**config.mk**
```make
export PLATFORM = asap7
export DESIGN_NAME = if_fetch_unit_flat
export DESIGN_NICKNAME = d
export VERILOG_FILES = /design/src/rtl/rv_pkg.sv /design/src/rtl/if_fetch_unit_if.sv /design/src/rtl/if_fetch_buf.sv /design/src/rtl/if_fetch_unit.sv /design/src/flat_wrapper.sv
export SDC_FILE = /design/constraint.sdc
export NUM_CORES = 1
export LEC_CHECK = 0
export ABC_AREA = 1
export BUFFER_PORTS_ARGS = -buffer_cell BUFx4_ASAP7_75t_R
export CORE_AREA = 1 1 17.7 14.6
export CORNER = TC
export DETAILED_ROUTE_END_ITERATION = 7
export DIE_AREA = 0 0 18.7 15.6
export HOLD_SLACK_MARGIN = 8.0
export PLACE_DENSITY = 0.79
export SYNTH_ARGS = -nofsm -noshare
export SYNTH_HDL_FRONTEND = slang
export SYNTH_HIERARCHICAL = 1
export SYNTH_MINIMUM_KEEP_SIZE = 0
export SYNTH_SLANG_ARGS = --single-unit
```
**constraint.sdc**
```tcl
# times in ps, capacitances in fF
create_clock -name clk -period 376 [get_ports clk]
set_clock_uncertainty 20 [all_clocks]
set_input_delay 37.6 -clock clk [delete_from_list [all_inputs] [get_ports clk]]
set_output_delay 37.6 -clock clk [all_outputs]
set_load 0.5 [all_outputs]
```
**src/rtl/rv_pkg.sv**
```systemverilog
// Shared front-end definitions: canonical NOP, fetch FSM state encoding and the
// {pc, inst} entry carried from instruction fetch toward IF/DE.
package rv_pkg;

    localparam logic [31:0] NOP_INST = 32'h0000_0013;

    typedef enum logic [1:0] {
        FS_IDLE = 2'd0,
        FS_REQ  = 2'd1,
        FS_DROP = 2'd2,
        FS_FULL = 2'd3
    } fetch_state_e;

    typedef struct packed {
        logic [31:0] pc;
        logic [31:0] inst;
    } fetch_entry_t;

endpackage

```
**src/rtl/if_fetch_unit_if.sv**
```systemverilog
// Instruction-memory request/response bus between the fetch unit (master) and imem (slave).
interface if_fetch_unit_if;

    logic        imem_req;
    logic [31:0] imem_addr;
    logic        imem_ack;
    logic [31:0] imem_rdata;

    modport master (
        output imem_req,
        output imem_addr,
        input  imem_ack,
        input  imem_rdata
    );

    modport slave (
        input  imem_req,
        input  imem_addr,
        output imem_ack,
        output imem_rdata
    );

endinterface

```
**src/rtl/if_fetch_buf.sv**
```systemverilog
// Small shift-style FIFO (depth 1 or 2) of fetched {pc, inst} entries; head is slot 0.
module if_fetch_buf
    import rv_pkg::*;
#(
    parameter int DEPTH = 1
) (
    input  logic         clk,
    input  logic         rst,
    input  logic         push,
    input  fetch_entry_t push_data,
    input  logic         pop,
    input  logic         flush,
    output logic         full,
    output logic         empty,
    output fetch_entry_t head
);

    localparam int CW = $clog2(DEPTH + 1);

    fetch_entry_t  mem_q   [DEPTH];
    fetch_entry_t  mem_d   [DEPTH];
    fetch_entry_t  shifted [DEPTH];
    logic [CW-1:0] cnt_q, cnt_d, wr_idx;

    for (genvar gi = 0; gi < DEPTH; gi++) begin : g_shift
        if (gi == DEPTH - 1) begin : g_last
            assign shifted[gi] = '0;
        end else begin : g_mid
            assign shifted[gi] = mem_q[gi + 1];
        end
    end

    always_comb begin
        for (int i = 0; i < DEPTH; i++) begin
            mem_d[i] = pop ? shifted[i] : mem_q[i];
        end
        // a simultaneous pop moves the tail down first, so the write lands one slot lower
        wr_idx = cnt_q - CW'(pop);
        if (push) begin
            for (int i = 0; i < DEPTH; i++) begin
                if (CW'(i) == wr_idx) begin
                    mem_d[i] = push_data;
                end
            end
        end
        cnt_d = cnt_q + CW'(push) - CW'(pop);
        if (flush) begin
            cnt_d = '0;
        end
    end

    always_ff @(posedge clk or posedge rst) begin
        if (rst) begin
            cnt_q <= '0;
            for (int i = 0; i < DEPTH; i++) begin
                mem_q[i] <= '0;
            end
        end else begin
            cnt_q <= cnt_d;
            for (int i = 0; i < DEPTH; i++) begin
                mem_q[i] <= mem_d[i];
            end
        end
    end

    assign full  = (cnt_q == CW'(DEPTH));
    assign empty = (cnt_q == '0);
    assign head  = mem_q[0];

endmodule

```
**src/rtl/if_fetch_unit.sv**
```systemverilog
// Instruction fetch stage: holds the PC, issues one-at-a-time imem requests and feeds IF/DE.
// Build option IF_SKID_EN: 2-entry skid buffer; undefined: 1-entry holding register.
//
// state | meaning
// IDLE  | no request; next edge issues at fetch_pc (entered on reset or redirect+ack)
// REQ   | request at imem_addr outstanding; ack pushes the word
// DROP  | request outstanding whose word is discarded; ack refetches at fetch_pc
// FULL  | buffer full, no request; a pop re-enters REQ
module if_fetch_unit
    import rv_pkg::*;
#(
    parameter logic [31:0] RESET_PC = 32'h0000_0000,
    parameter logic [31:0] PC_INC   = 32'd4
) (
    input  logic            clk,
    input  logic            rst,
    if_fetch_unit_if.master imem,
    input  logic            stall,
    input  logic            redirect,
    input  logic [31:0]     redirect_pc,
    output logic [31:0]     inst_out,
    output logic [31:0]     pc_out,
    output logic            inst_valid
);

`ifdef IF_SKID_EN
    localparam int DEPTH = 2;
`else
    localparam int DEPTH = 1;
`endif

    localparam logic [1:0] ST_IDLE = FS_IDLE;
    localparam logic [1:0] ST_REQ  = FS_REQ;
    localparam logic [1:0] ST_DROP = FS_DROP;

    logic [1:0]   state_q, state_d;
    logic [31:0]  fetch_pc_q, fetch_pc_d;
    logic [31:0]  addr_q, addr_d;
    logic         ack_v, push, pop, full, empty, room;
    logic [1:0]   level, level_nxt;
    fetch_entry_t head, push_data;

    assign imem.imem_req  = (state_q == ST_REQ) || (state_q == ST_DROP);
    assign imem.imem_addr = addr_q;

    assign ack_v     = imem.imem_ack && imem.imem_req;
    assign push      = ack_v && (state_q == ST_REQ) && !redirect;
    assign pop       = !empty && !stall && !redirect;
    assign push_data = '{pc: addr_q, inst: imem.imem_rdata};

    assign level     = full ? 2'(DEPTH) : (empty ? 2'd0 : 2'd1);
    assign level_nxt = level + {1'b0, push} - {1'b0, pop};
    // a redirect flushes the buffer, so it always leaves room
    assign room      = redirect || (level_nxt < 2'(DEPTH));

    always_comb begin
        state_d = state_q;
        case (state_q)
            ST_REQ: begin
                if (redirect) begin
                    state_d = ack_v ? ST_IDLE : ST_DROP;
                end else if (ack_v) begin
                    state_d = room ? ST_REQ : FS_FULL;
                end
            end
            ST_DROP: begin
                if (ack_v) begin
                    state_d = redirect ? ST_IDLE : ST_REQ;
                end
            end
            default: begin
                if (room) begin
                    state_d = ST_REQ;
                end
            end
        endcase

        fetch_pc_d = fetch_pc_q;
        if (redirect) begin
            fetch_pc_d = redirect_pc;
        end else if (push) begin
            fetch_pc_d = fetch_pc_q + PC_INC;
        end
        // the dropped request keeps its address on the bus until its ack arrives
        addr_d = (state_d == ST_DROP) ? addr_q : fetch_pc_d;
    end

    always_ff @(posedge clk or posedge rst) begin
        if (rst) begin
            state_q    <= ST_IDLE;
            fetch_pc_q <= RESET_PC;
            addr_q     <= RESET_PC;
        end else begin
            state_q    <= state_d;
            fetch_pc_q <= fetch_pc_d;
            addr_q     <= addr_d;
        end
    end

    if_fetch_buf #(.DEPTH(DEPTH)) u_buf (
        .clk       (clk),
        .rst       (rst),
        .push      (push),
        .push_data (push_data),
        .pop       (pop),
        .flush     (redirect),
        .full      (full),
        .empty     (empty),
        .head      (head)
    );

    assign inst_valid = !empty;
    assign inst_out   = empty ? NOP_INST : head.inst;
    assign pc_out     = empty ? fetch_pc_q : head.pc;

endmodule
```
**src/flat_wrapper.sv**
```systemverilog
// flat-port wrapper written by rule: the top's interface ports become plain ports
module if_fetch_unit_flat import rv_pkg::*;
#(
    parameter logic [31:0] RESET_PC = 32'h0000_0000,
    parameter logic [31:0] PC_INC   = 32'd4
)
  (clk, rst, stall, redirect, redirect_pc, inst_out, pc_out, inst_valid, imem_imem_req, imem_imem_addr, imem_imem_ack, imem_imem_rdata);
  if_fetch_unit_if imem_i ();
  input  logic clk;
  input  logic rst;
  input  logic stall;
  input  logic redirect;
  input  logic [31:0] redirect_pc;
  output logic [31:0] inst_out;
  output logic [31:0] pc_out;
  output logic inst_valid;
  output wire logic [$bits(imem_i.imem_req)-1:0] imem_imem_req;
  output wire logic [$bits(imem_i.imem_addr)-1:0] imem_imem_addr;
  input wire logic [$bits(imem_i.imem_ack)-1:0] imem_imem_ack;
  input wire logic [$bits(imem_i.imem_rdata)-1:0] imem_imem_rdata;
  assign imem_imem_req = imem_i.imem_req;
  assign imem_imem_addr = imem_i.imem_addr;
  assign imem_i.imem_ack = imem_imem_ack;
  assign imem_i.imem_rdata = imem_imem_rdata;
  if_fetch_unit #(.RESET_PC(RESET_PC), .PC_INC(PC_INC)) u_core (.clk(clk), .rst(rst), .imem(imem_i), .stall(stall), .redirect(redirect), .redirect_pc(redirect_pc), .inst_out(inst_out), .pc_out(pc_out), .inst_valid(inst_valid));
endmodule
```
==> results of run 1 <==
[cell families (layout without fill, tap and decap cells)]
group | after synthesis | after routing | synth area share (%)
other | 2 | 131 | 0.0689
buffers and inverters | 274 | 661 | 11.9
AOI/OAI and AO/OA | 246 | 246 | 27.5
and+or+nand+nor | 252 | 252 | 19.0
DFF | 131 | 131 | 39.1
xor gates and xnor gates | 18 | 18 | 2.34
[registers in the layout, summed over array words and instances (netlist names)]
name and flops:
u_core/u_buf/head 64, u_core/fetch_pc_q 32, u_core/state_q 2, u_core/imem.imem_addr 32, u_core/u_buf/full 1
[layer usage]
layer	track usage [%]	vias to the layer above	share of wire, %
M5	2.20	0	2.4
M1	-	3726	-
M7	0	-	0
M2	29.4	5305	36
M6	0	0	0
M4	3.92	97	13
M3	25.5	722	49
[critical path, delay by kind of cell, from the launching register on]
family                 cells  cell delay, ps
flip-flops                 1              65
AND/OR/NAND/NOR            1              19
buffers and inverters      4             100
AO/OA/AOI/OAI              1              26
[worst max-delay path by stage]
stage	startpoint	slack [ps]	endpoint	depth (start not counted)
3_3_place_gp	u_core/state_q[1]$_DFF_PP0_	43	u_core/u_buf/full$_DFF_PP0_	6
6_report	u_core/u_buf/full$_DFF_PP0_	10	pc_out[26]	6
2_1_floorplan	u_core/u_buf/full$_DFF_PP0_	23	u_core/imem.imem_addr[0]$_DFFE_PP0N_	10
3_5_place_dp	u_core/state_q[1]$_DFF_PP0_	34	u_core/imem.imem_addr[24]$_DFFE_PP0N_	9
4_1_cts	u_core/u_buf/full$_DFF_PP0_	2	pc_out[26]	6
5_1_grt	u_core/u_buf/full$_DFF_PP0_	0.5	pc_out[23]	6
[per-stage QoR]
stage,setup WS [ps],util (%),cells,hold slack [ps],power [mW]
after CTS,2.30,76.3,1536,9.19,2.13
after floorplan,22.9,-,1052,12.2,1.38
after global routing,0.529,76.4,1539,9.80,2.21
final,10.4,76.4,1539,12.5,2.14
after detailed placement,33.6,66.7,1289,47.6,1.61
after global placement,42.9,66.7,1289,47.3,1.60
[placed cells by master, fill, tap and decap left out, types with 2 or more instances in the layout]
master,n
BUFx2,215
XOR2x2,9
XNOR2x2,3
INVx2,8
NAND2x2,4
TIEHIx1,131
BUFx6f,8
INVx3,3
NAND2x1,54
OR2x2,5
OAI21x1,86
AOI21x1,34
AO21x1,40
BUFx4,167
AND4x1,3
INVx1,212
NOR3x1,6
DFFASRHQNx1,131
AND2x2,64
XOR2x1,5
NAND3x1,11
BUFx3,17
NOR2x2,2
NOR2x1,87
AO211x2,64
AND3x1,10
OA21x2,16
BUFx10,18
AO22x1,2
OR4x1,3
INVx6,4
INVx4,5
[area by class of cell]
| type | instances | area, um2 |
|---|---|---|
| multi-input combinational | 516 | 62.0 |
| fill | 1072 | 53.1 |
| sequential | 131 | 49.7 |
| timing repair buffer | 408 | 36.0 |
| inverter | 221 | 9.81 |
| tie | 131 | 5.73 |
| clock buffer | 20 | 3.95 |
| tap | 100 | 2.92 |
| clock inverter | 12 | 1.37 |
[power by group through the flow]
stage | clock network [mW] | logic (mW) | registers (mW)
2_1_floorplan | 0 | 0.674 | 0.707
4_1_cts | 0.428 | 0.992 | 0.713
6_report | 0.425 | 0.997 | 0.714
3_3_place_gp | 0 | 0.881 | 0.718
5_1_grt | 0.439 | 1.05 | 0.722
3_5_place_dp | 0 | 0.891 | 0.719
[timing repair]
| action | 4_1_cts | 5_1_grt |
|---|---|---|
| hold buffers | 214 | 1 |
| setup buffers | 0 | 2 |
| resized for setup | 6 | 0 |
| setup endpoints to repair | 63 | 30 |
| endpoints found under the hold margin | 160 | 1 |
| gates cloned | 1 | 0 |
==> run metrics, run 1 <==
status complete, no violations; GR Util All Layers 12.5%; clock latency on the worst-skew pair 85 ps; final instance area 171 um2; fin. max-slew vios 0; slew of the pin with the lowest slew margin 171 ps; Clock Root Buffer BUFx4; r2r setup slk 16 ps; ys async rst share 100%; netlist area before placement 127 um2; CTS Buf Count 17; Pre-antenna DRT Iters 6; M4 WL 367 um; FF+latch count, synth 131; worst-path cell chain BUFx6f > INVx3 > BUFx24 > NOR2x1 > AO21x1 > BUFx4; DRT iter0 DRCs 200; critical path class reg2out; Hold Path Origin imem_imem_ack; Sw Pwr 0.780 mW; # port buffers 166; die area 292 um2; sequential share of the synthesized area 39.1%; Pleak 125 nW; Final ANT Viol Nets 0; Yosys top cell area share 39.1%; Rel. slew slack 46.6%; Hold/Removal Path Class in2reg; Final TNS setup 0 ps; share of layout cells above drive strength 1 43.1%; most common library cells after synthesis 215 x INVx1, 131 x DFFASRHQNx1, 87 x NOR2x1; reg2reg end u_core/imem.imem_addr[24]$_DFFE_PP0N_; Peak Freq 2740 MHz; Worst EP required 318 ps; Hold Path Stages 6; area grow syn2layout 35.1%; Clk network pwr share 19.9%; count leader, synth INVx1; maximum vdd drop 0.00719 V; FF-to-FF Start u_core/state_q[1]$_DFF_PP0_; syn_area_per_cell 0.137 um2; global route overflow 0; Post-DP HPWL 1920 um; Most used DFF post-synth DFFASRHQNx1; Logic pwr share 46.7%; via count 9850; core footprint 225 um2; Max stage delay on crit path 65 ps; startpoint types register; Longest Clk Path Bufs 2; DRC 0; max_cap viols 0; Final Hold Viols 0; first-pass GRT wire length 4690 um; setup violators final 0; Worst-path clk slew 18 ps; Hold Path Sink u_core/state_q[1]$_DFF_PP0_; DR WL/cell 1.89 um; clk sinks 131; Die Ht 15.6 um; Placed Area 150 um2; H-tree depth 4; CP max FO 47; FF-to-FF path depth 10; slowest CP cell DFFASRHQNx1; Setup crit end kind primary output; fin crit share 97.2%; RSZ-0062 raised after global routing false; P_int 1.36 mW; M2 Wirelength 1050 um; die width 18.7 um; row cnt 50; Critical Path AT 308 ps; M3 Wirelength 1430 um; vias in the first global route 9443; routed vias/inst 6.40; Reg power frac 33.4%; main area contributors after synthesis DFFASRHQNx1 39%, AO211x2 12%, OAI21x1 7.9%; CTS tree built; largest area contributor in the netlist DFFASRHQNx1; Ys Warns 34; routed wire length 2910 um; fin nets 1495; min Tclk post-route 366 ps; Sw Share 36.5%; antenna cells 0; Starting Density 56.5%; I/O pin total 167; Synth cell types 37; Power Density 12500 nW/um2; Routability Congestion 0.561; Mapped Cells 923; largest net degree at the start of global routing 67
Note: power is estimated with default switching activity, not from simulation.
==> run 2, diff against run 1 <==
Settings changed: GPL_TIMING_DRIVEN from default to 0.
==> run metrics, run 2 (same netlist as run 1, synthesis figures left out) <==
status complete, no violations (unchanged); Longest Clk Path Bufs 2 (unchanged); Worst EP required 318 ps (about the same); vias in the first global route 9605 (was 9443); Die Ht 15.6 um (unchanged); die width 18.7 um (unchanged); r2r setup slk 6 ps (was 16 ps); commonest non-fill, non-tap cell in the layout BUFx2 (unchanged); fin crit share 98.5% (was 97.2%); Placed Area 154 um2 (was 150 um2); I/O pin total 167 (unchanged); slowest CP cell DFFASRHQNx1 (unchanged); fin nets 1526 (was 1495); setup violators final 0 (unchanged); Top Family by Delay on Critical Path buffers and inverters (unchanged); DRT iter0 DRCs 104 (was 200); Final ANT Viol Nets 0 (unchanged); via count 10.1k (was 9850); DR WL/cell 1.98 um (was 1.89 um); Worst-path clk slew 17 ps (was 18 ps); Clock Root Buffer BUFx4 (unchanged); clock latency on the worst-skew pair 85 ps (about the same); Rel. slew slack 71.5% (was 46.6%); Peak Freq 2700 MHz (was 2740 MHz); Critical Path AT 313 ps (was 308 ps); GR Util All Layers 13.2% (was 12.5%); Hold/Removal Path Class in2reg (unchanged); area grow syn2layout 37.7% (was 35.1%); routed vias/inst 6.45 (was 6.40); min Tclk post-route 370 ps (was 366 ps); largest net degree at the start of global routing 26 (was 67); startpoint types register (unchanged); Setup crit end kind primary output (unchanged); # port buffers 166 (unchanged); H-tree depth 4 (unchanged); Bufs and invs on worst path 3 (was 4); critical path class reg2out (unchanged); final instance area 175 um2 (was 171 um2); row cnt 50 (unchanged); most frequent cells in the layout 241 x BUFx2, 212 x INVx1, 167 x BUFx4, 131 x DFFASRHQNx1, 131 x TIEHIx1 (was 215 x BUFx2, 212 x INVx1, 167 x BUFx4, 131 x DFFASRHQNx1, 131 x TIEHIx1); first-pass GRT wire length 4860 um (was 4690 um); Routability Congestion 0.579 (was 0.561); Final Hold Viols 0 (unchanged); Pleak 131 nW (was 125 nW); worst-path cell chain INVx2 > BUFx2 > NOR2x1 > AO21x1 > BUFx4 (was BUFx6f > INVx3 > BUFx24 > NOR2x1 > AO21x1 > BUFx4); max FFs per register 64 (unchanged); slew of the pin with the lowest slew margin 91.3 ps (was 171 ps); Power Total 2.16 mW (was 2.14 mW); Final TNS setup 0 ps (unchanged); antenna cells 0 (unchanged); clk sinks 131 (unchanged); Power Density 12300 nW/um2 (was 12500 nW/um2); die area 292 um2 (unchanged); CTS tree built (unchanged); RSZ-0062 raised after global routing true (was false); max_cap viols 0 (unchanged); share of layout cells above drive strength 1 44.3% (was 43.1%); core footprint 225 um2 (unchanged); CTS Buf Count 17 (unchanged); global route overflow 0 (unchanged); final core utilization 77.8% (was 76.4%); Max stage delay on crit path 76 ps (was 65 ps); Hold Slack 11.2 ps (was 12.5 ps); DRC 0 (unchanged); Starting Density 56.5% (unchanged); Pre-antenna DRT Iters 4 (was 6); Post-DP HPWL 2180 um (was 1920 um); CP max FO 10 (was 47); maximum vdd drop 0.00686 V (was 0.00719 V); routed wire length 3100 um (was 2910 um); fin. max-slew vios 0 (unchanged)
-- run 2: final timing paths --
kind,endpoint,start,depth (start not counted)
max,pc_out[23],u_core/u_buf/full$_DFF_PP0_,5
min,u_core/fetch_pc_q[14]$_DFF_PP0_,redirect_pc[14],6
max reg2reg,u_core/imem.imem_addr[21]$_DFFE_PP0N_,u_core/u_buf/full$_DFF_PP0_,10
min reg2reg,u_core/u_buf/head[63]$_DFF_PP0_,u_core/imem.imem_addr[31]$_DFFE_PP0N_,3
max in group asynchronous,u_core/fetch_pc_q[19]$_DFF_PP0_,rst,7
min in group asynchronous,u_core/fetch_pc_q[0]$_DFF_PP0_,rst,5
-- run 2: through the flow --
stage | worst slack, ps | cells
finish | 5.64 | 1570
global route | -2.05 | 1570
CTS | 2.37 | 1568
detailed placement | -24.8 | 1322
global placement | -17.7 | 1318
floorplan | 22.9 | 1052
-- run 2: per-layer routing --
metal / track usage (%) / share of wire, % / up-vias / wire length (um)
M7: 0 / 0 / - / 0
M6: 0 / 0 / 0 / 0
M5: 2.71 / 2.6 / 0 / 81
M4: 3.35 / 12 / 103 / 358
M3: 27.3 / 49 / 713 / 1530
M2: 31.2 / 37 / 5518 / 1140
M1: - / - / 3788 / -
-- run 2: where the power goes --
part	internal [mW]	switching, mW	total, mW
sequential	0.600	0.116	0.716
clock	0.210	0.191	0.401
combinational	0.545	0.492	1.04
-- run 2: timing repair --
action | in CTS | in global routing
pin swaps | 0 | 0
hold endpoints to repair | 173 | 2
hold buffers | 213 | 2
resized for setup | 10 | 7
setup buffers | 2 | 0
setup endpoints to repair | 94 | 61
-- run 2: layout make-up --
type                    count  area [um2]
plain buffers              52        5.60
clock buffers              19        3.51
clock inverters            13        1.47
fillers                  1055        49.8
inverters                 221        9.80
multi-input cells         516        62.0
flip-flops and latches    131        49.7
well taps                 100        2.92
tie cells                 131        5.73
repair buffers            387        34.1
-- run 2: worst register-to-register path: stages, from the launching register on --
cell and delay, ps:
DFFASRHQNx1 74, BUFx6f 29, BUFx4f 36, INVx1 26, OAI21x1 19, NAND2x1 13
OAI21x1 18, AOI21x1 31, BUFx4f 40, AND2x2 29, AOI21x1 13
==> run 3, diff against run 2 <==
Settings changed: CORE_AREA 1 1 17.7 14.6 to 1 1 16.8 13.9, DIE_AREA 0 0 18.7 15.6 to 0 0 17.8 14.9, SYNTH_HIERARCHICAL 1 to default, SYNTH_MINIMUM_KEEP_SIZE 0 to default.
==> run metrics, run 3 <==
status complete, no violations (unchanged); CTS Buf Count 17 (unchanged); Most used DFF post-synth DFFASRHQNx1 (unchanged); syn_area_per_cell 0.129 um2 (was 0.137 um2); Worst Setup SP u_core.state_q[0]$_DFF_PP0_ (was u_core/u_buf/full$_DFF_PP0_); Yosys top cell area share 44.5% (was 39.1%); max FFs per register 64 (unchanged); Routability Congestion 0.590 (was 0.579); clock latency on the worst-skew pair 85 ps (about the same); FF-to-FF path depth 9 (was 10); Clock Root Buffer BUFx4 (unchanged); Starting Density 55.8% (was 56.5%); I/O pin total 167 (unchanged); ys async rst share 100% (unchanged); # port buffers 166 (unchanged); Setup crit end kind register (was primary output); Hold Slack 11.4 ps (was 11.2 ps); RSZ-0062 raised after global routing false (was true); CP max FO 10 (unchanged); Hold/Removal Path Class in2reg (unchanged); Worst-path clk slew 15 ps (was 17 ps); final core utilization 78.4% (was 77.8%); P_int 1.36 mW (about the same); critical path endpoint u_core.u_buf.head[14]$_DFF_PP0_ (was pc_out[23]); Peak Freq 2780 MHz (was 2700 MHz); Final ANT Viol Nets 0 (unchanged); worst-path cell chain NOR2x2 > NAND2x2 > NOR2x1 > BUFx2 > BUFx2 > OR3x1 > INVx1 > AO21x1 > BUFx2 (was INVx2 > BUFx2 > NOR2x1 > AO21x1 > BUFx4); H-tree depth 4 (unchanged); vias in the first global route 8965 (was 9605); core footprint 200 um2 (was 225 um2); Synth cell types 35 (was 37); Power Density 13100 nW/um2 (was 12300 nW/um2); pre-CTS setup slack 29.1 ps (was -24.8 ps); global route overflow 0 (unchanged); GR Util All Layers 13.6% (was 13.2%); critical path's most frequent cell BUFx2; DRT iter0 DRCs 167 (was 104); critical path class reg2reg (was reg2out); area grow syn2layout 40.6% (was 37.7%); DRC 0 (unchanged); FF+latch count, synth 131 (unchanged); Max stage delay on crit path 76 ps (about the same); largest net degree at the start of global routing 59 (was 26); Ys Warns 1 (was 34); placed cell count 1258 (was 1322); Worst EP required 420 ps (was 318 ps); Bufs and invs on worst path 4 (was 3); largest area contributor in the netlist DFFASRHQNx1 (unchanged); Rel. slew slack 51.1% (was 71.5%); routed vias/inst 6.48 (was 6.45); Sw Share 33.9% (was 37.1%); first-pass GRT wire length 4610 um (was 4860 um); Mapped Cells 866 (was 923); CTS tree built (unchanged); post-route insts no fill 1478 (was 1570); row cnt 47 (was 50); routed wire length 2970 um (was 3100 um); Pleak 119 nW (was 131 nW); FF-to-FF Start u_core.state_q[0]$_DFF_PP0_ (was u_core/u_buf/full$_DFF_PP0_); maximum vdd drop 0.00583 V (was 0.00686 V); die area 265 um2 (was 292 um2); clk sinks 131 (unchanged); setup violators final 0 (unchanged); Logic pwr share 45.2% (was 48.1%); Power Total 2.05 mW (was 2.16 mW); Longest Clk Path Bufs 2 (unchanged); slew of the pin with the lowest slew margin 156 ps (was 91.3 ps); fin crit share 95.5% (was 98.5%); via count 9580 (was 10.1k); Top Family by Delay on Critical Path simple AND/OR/NAND/NOR gates (was buffers and inverters); reg2reg end u_core.u_buf.head[14]$_DFF_PP0_ (was u_core/imem.imem_addr[21]$_DFFE_PP0N_); main area contributors after synthesis DFFASRHQNx1 44%, NOR2x1 11%, AO21x1 8.2% (was DFFASRHQNx1 39%, AO211x2 12%, OAI21x1 7.9%); Clk network pwr share 20.8% (was 18.6%); Final TNS setup 0 ps (unchanged); most common library cells after synthesis 165 x INVx1, 139 x NOR2x1, 131 x DFFASRHQNx1 (was 215 x INVx1, 131 x DFFASRHQNx1, 87 x NOR2x1); DR WL/cell 2.01 um (was 1.98 um); Reg power frac 34.0% (was 33.2%); netlist area before placement 112 um2 (was 127 um2); share of layout cells above drive strength 1 37.8% (was 44.3%); WP depth 9 (was 5); min Tclk post-route 359 ps (was 370 ps); Placed Area 138 um2 (was 154 um2); Sw Pwr 0.696 mW (was 0.800 mW); sequential share of the synthesized area 44.5% (was 39.1%); fin. max-slew vios 0 (unchanged); commonest non-fill, non-tap cell in the layout BUFx2 (unchanged); die width 17.8 um (was 18.7 um); Critical Path AT 403 ps (was 313 ps); most frequent cells in the layout 219 x BUFx2, 167 x BUFx4, 163 x INVx1, 139 x NOR2x1 (was 241 x BUFx2, 212 x INVx1, 167 x BUFx4, 131 x DFFASRHQNx1, 131 x TIEHIx1); Post-DP HPWL 2030 um (was 2180 um); final instance area 157 um2 (was 175 um2); max_cap viols 0 (unchanged); startpoint types register (unchanged); Final Hold Viols 0 (unchanged); Pre-antenna DRT Iters 4 (unchanged); r2r setup slk 17 ps (was 6 ps); Die Ht 14.9 um (was 15.6 um); count leader, synth INVx1 (unchanged); slowest CP cell DFFASRHQNx1 (unchanged); antenna cells 0 (unchanged); fin nets 1441 (was 1526); fin worst setup slack 16.9 ps (was 5.64 ps)
[run 3: cell types whose count changed after synthesis, moves of 7 or more]
| cell | previous run | this run |
|---|---|---|
| OAI21x1 | 86 | 7 |
| OR3x1 | 1 | 66 |
| AO211x2 | 64 | 0 |
| AO21x1 | 40 | 104 |
| NOR2x1 | 87 | 139 |
| INVx1 | 215 | 165 |
| AND2x2 | 64 | 32 |
| AO21x2 | 1 | 16 |
| NAND2x1 | 54 | 45 |
| NAND3x1 | 11 | 2 |
| AOI21x1 | 34 | 42 |
| BUFx3 | 9 | 1 |
| OA21x2 | 16 | 9 |
[run 3: logic make-up after synthesis]
kind of cell	synth area share, %
AND/OR/NAND/NOR	26.6
buffers and inverters	10.6
AO/OA/AOI/OAI	16.5
flip-flops	44.5
XOR/XNOR	1.75
other	0.0392
[run 3: per-layer routing]
layer / up-vias / wire length (um) / GRT usage (%)
M1: 3556 / - / -
M2: 5107 / 1010 / 31.9
M3: 791 / 1430 / 27.2
M4: 124 / 417 / 3.63
M5: 2 / 114 / 3.83
M6: 0 / 0 / 0
M7: - / 0 / 0
[run 3: layout make-up]
cell class | count | area, um2
tie | 131 | 5.73
timing repair buffer | 357 | 31.6
clock buffer | 25 | 4.65
clock inverter | 6 | 0.496
inverter | 171 | 7.63
tap | 94 | 2.74
fill | 1007 | 43.1
sequential | 131 | 49.7
multi-input combinational | 518 | 50.0
buffer | 45 | 4.39
[run 3: worst min-delay path by stage]
stage	startpoint	endpoint	cells after the start
detailed placement	rst	u_core.u_buf.head[23]$_DFF_PP0_	2
finish	redirect_pc[7]	u_core.fetch_pc_q[7]$_DFF_PP0_	6
global route	imem_imem_rdata[15]	u_core.u_buf.head[15]$_DFF_PP0_	5
CTS	redirect_pc[21]	u_core.fetch_pc_q[21]$_DFF_PP0_	6
floorplan	redirect_pc[8]	u_core.fetch_pc_q[8]$_DFF_PP0_	2
global placement	imem_imem_rdata[15]	u_core.u_buf.head[15]$_DFF_PP0_	2
[run 3: power groups by stage]
stage,registers (mW),logic [mW],clock network (mW)
finish,0.698,0.929,0.427
global route,0.706,0.970,0.440
CTS,0.697,0.914,0.428
detailed placement,0.705,0.826,0
global placement,0.703,0.815,0
floorplan,0.692,0.579,0
[run 3: what timing repair did]
item | CTS | global route
resized for setup | 5 | 0
hold buffers | 185 | 1
hold endpoints to repair | 133 | 2
endpoints found under the setup margin | 19 | 14
setup buffers | 0 | 3
[run 3: worst register-to-register path, stage by stage (launching register included)]
cell and delay, ps:
DFFASRHQNx1 76, NOR2x2 27, NAND2x2 29, NOR2x1 25, BUFx2 38, BUFx2 43
OR3x1 36, INVx1 10, AO21x1 17, BUFx2 19
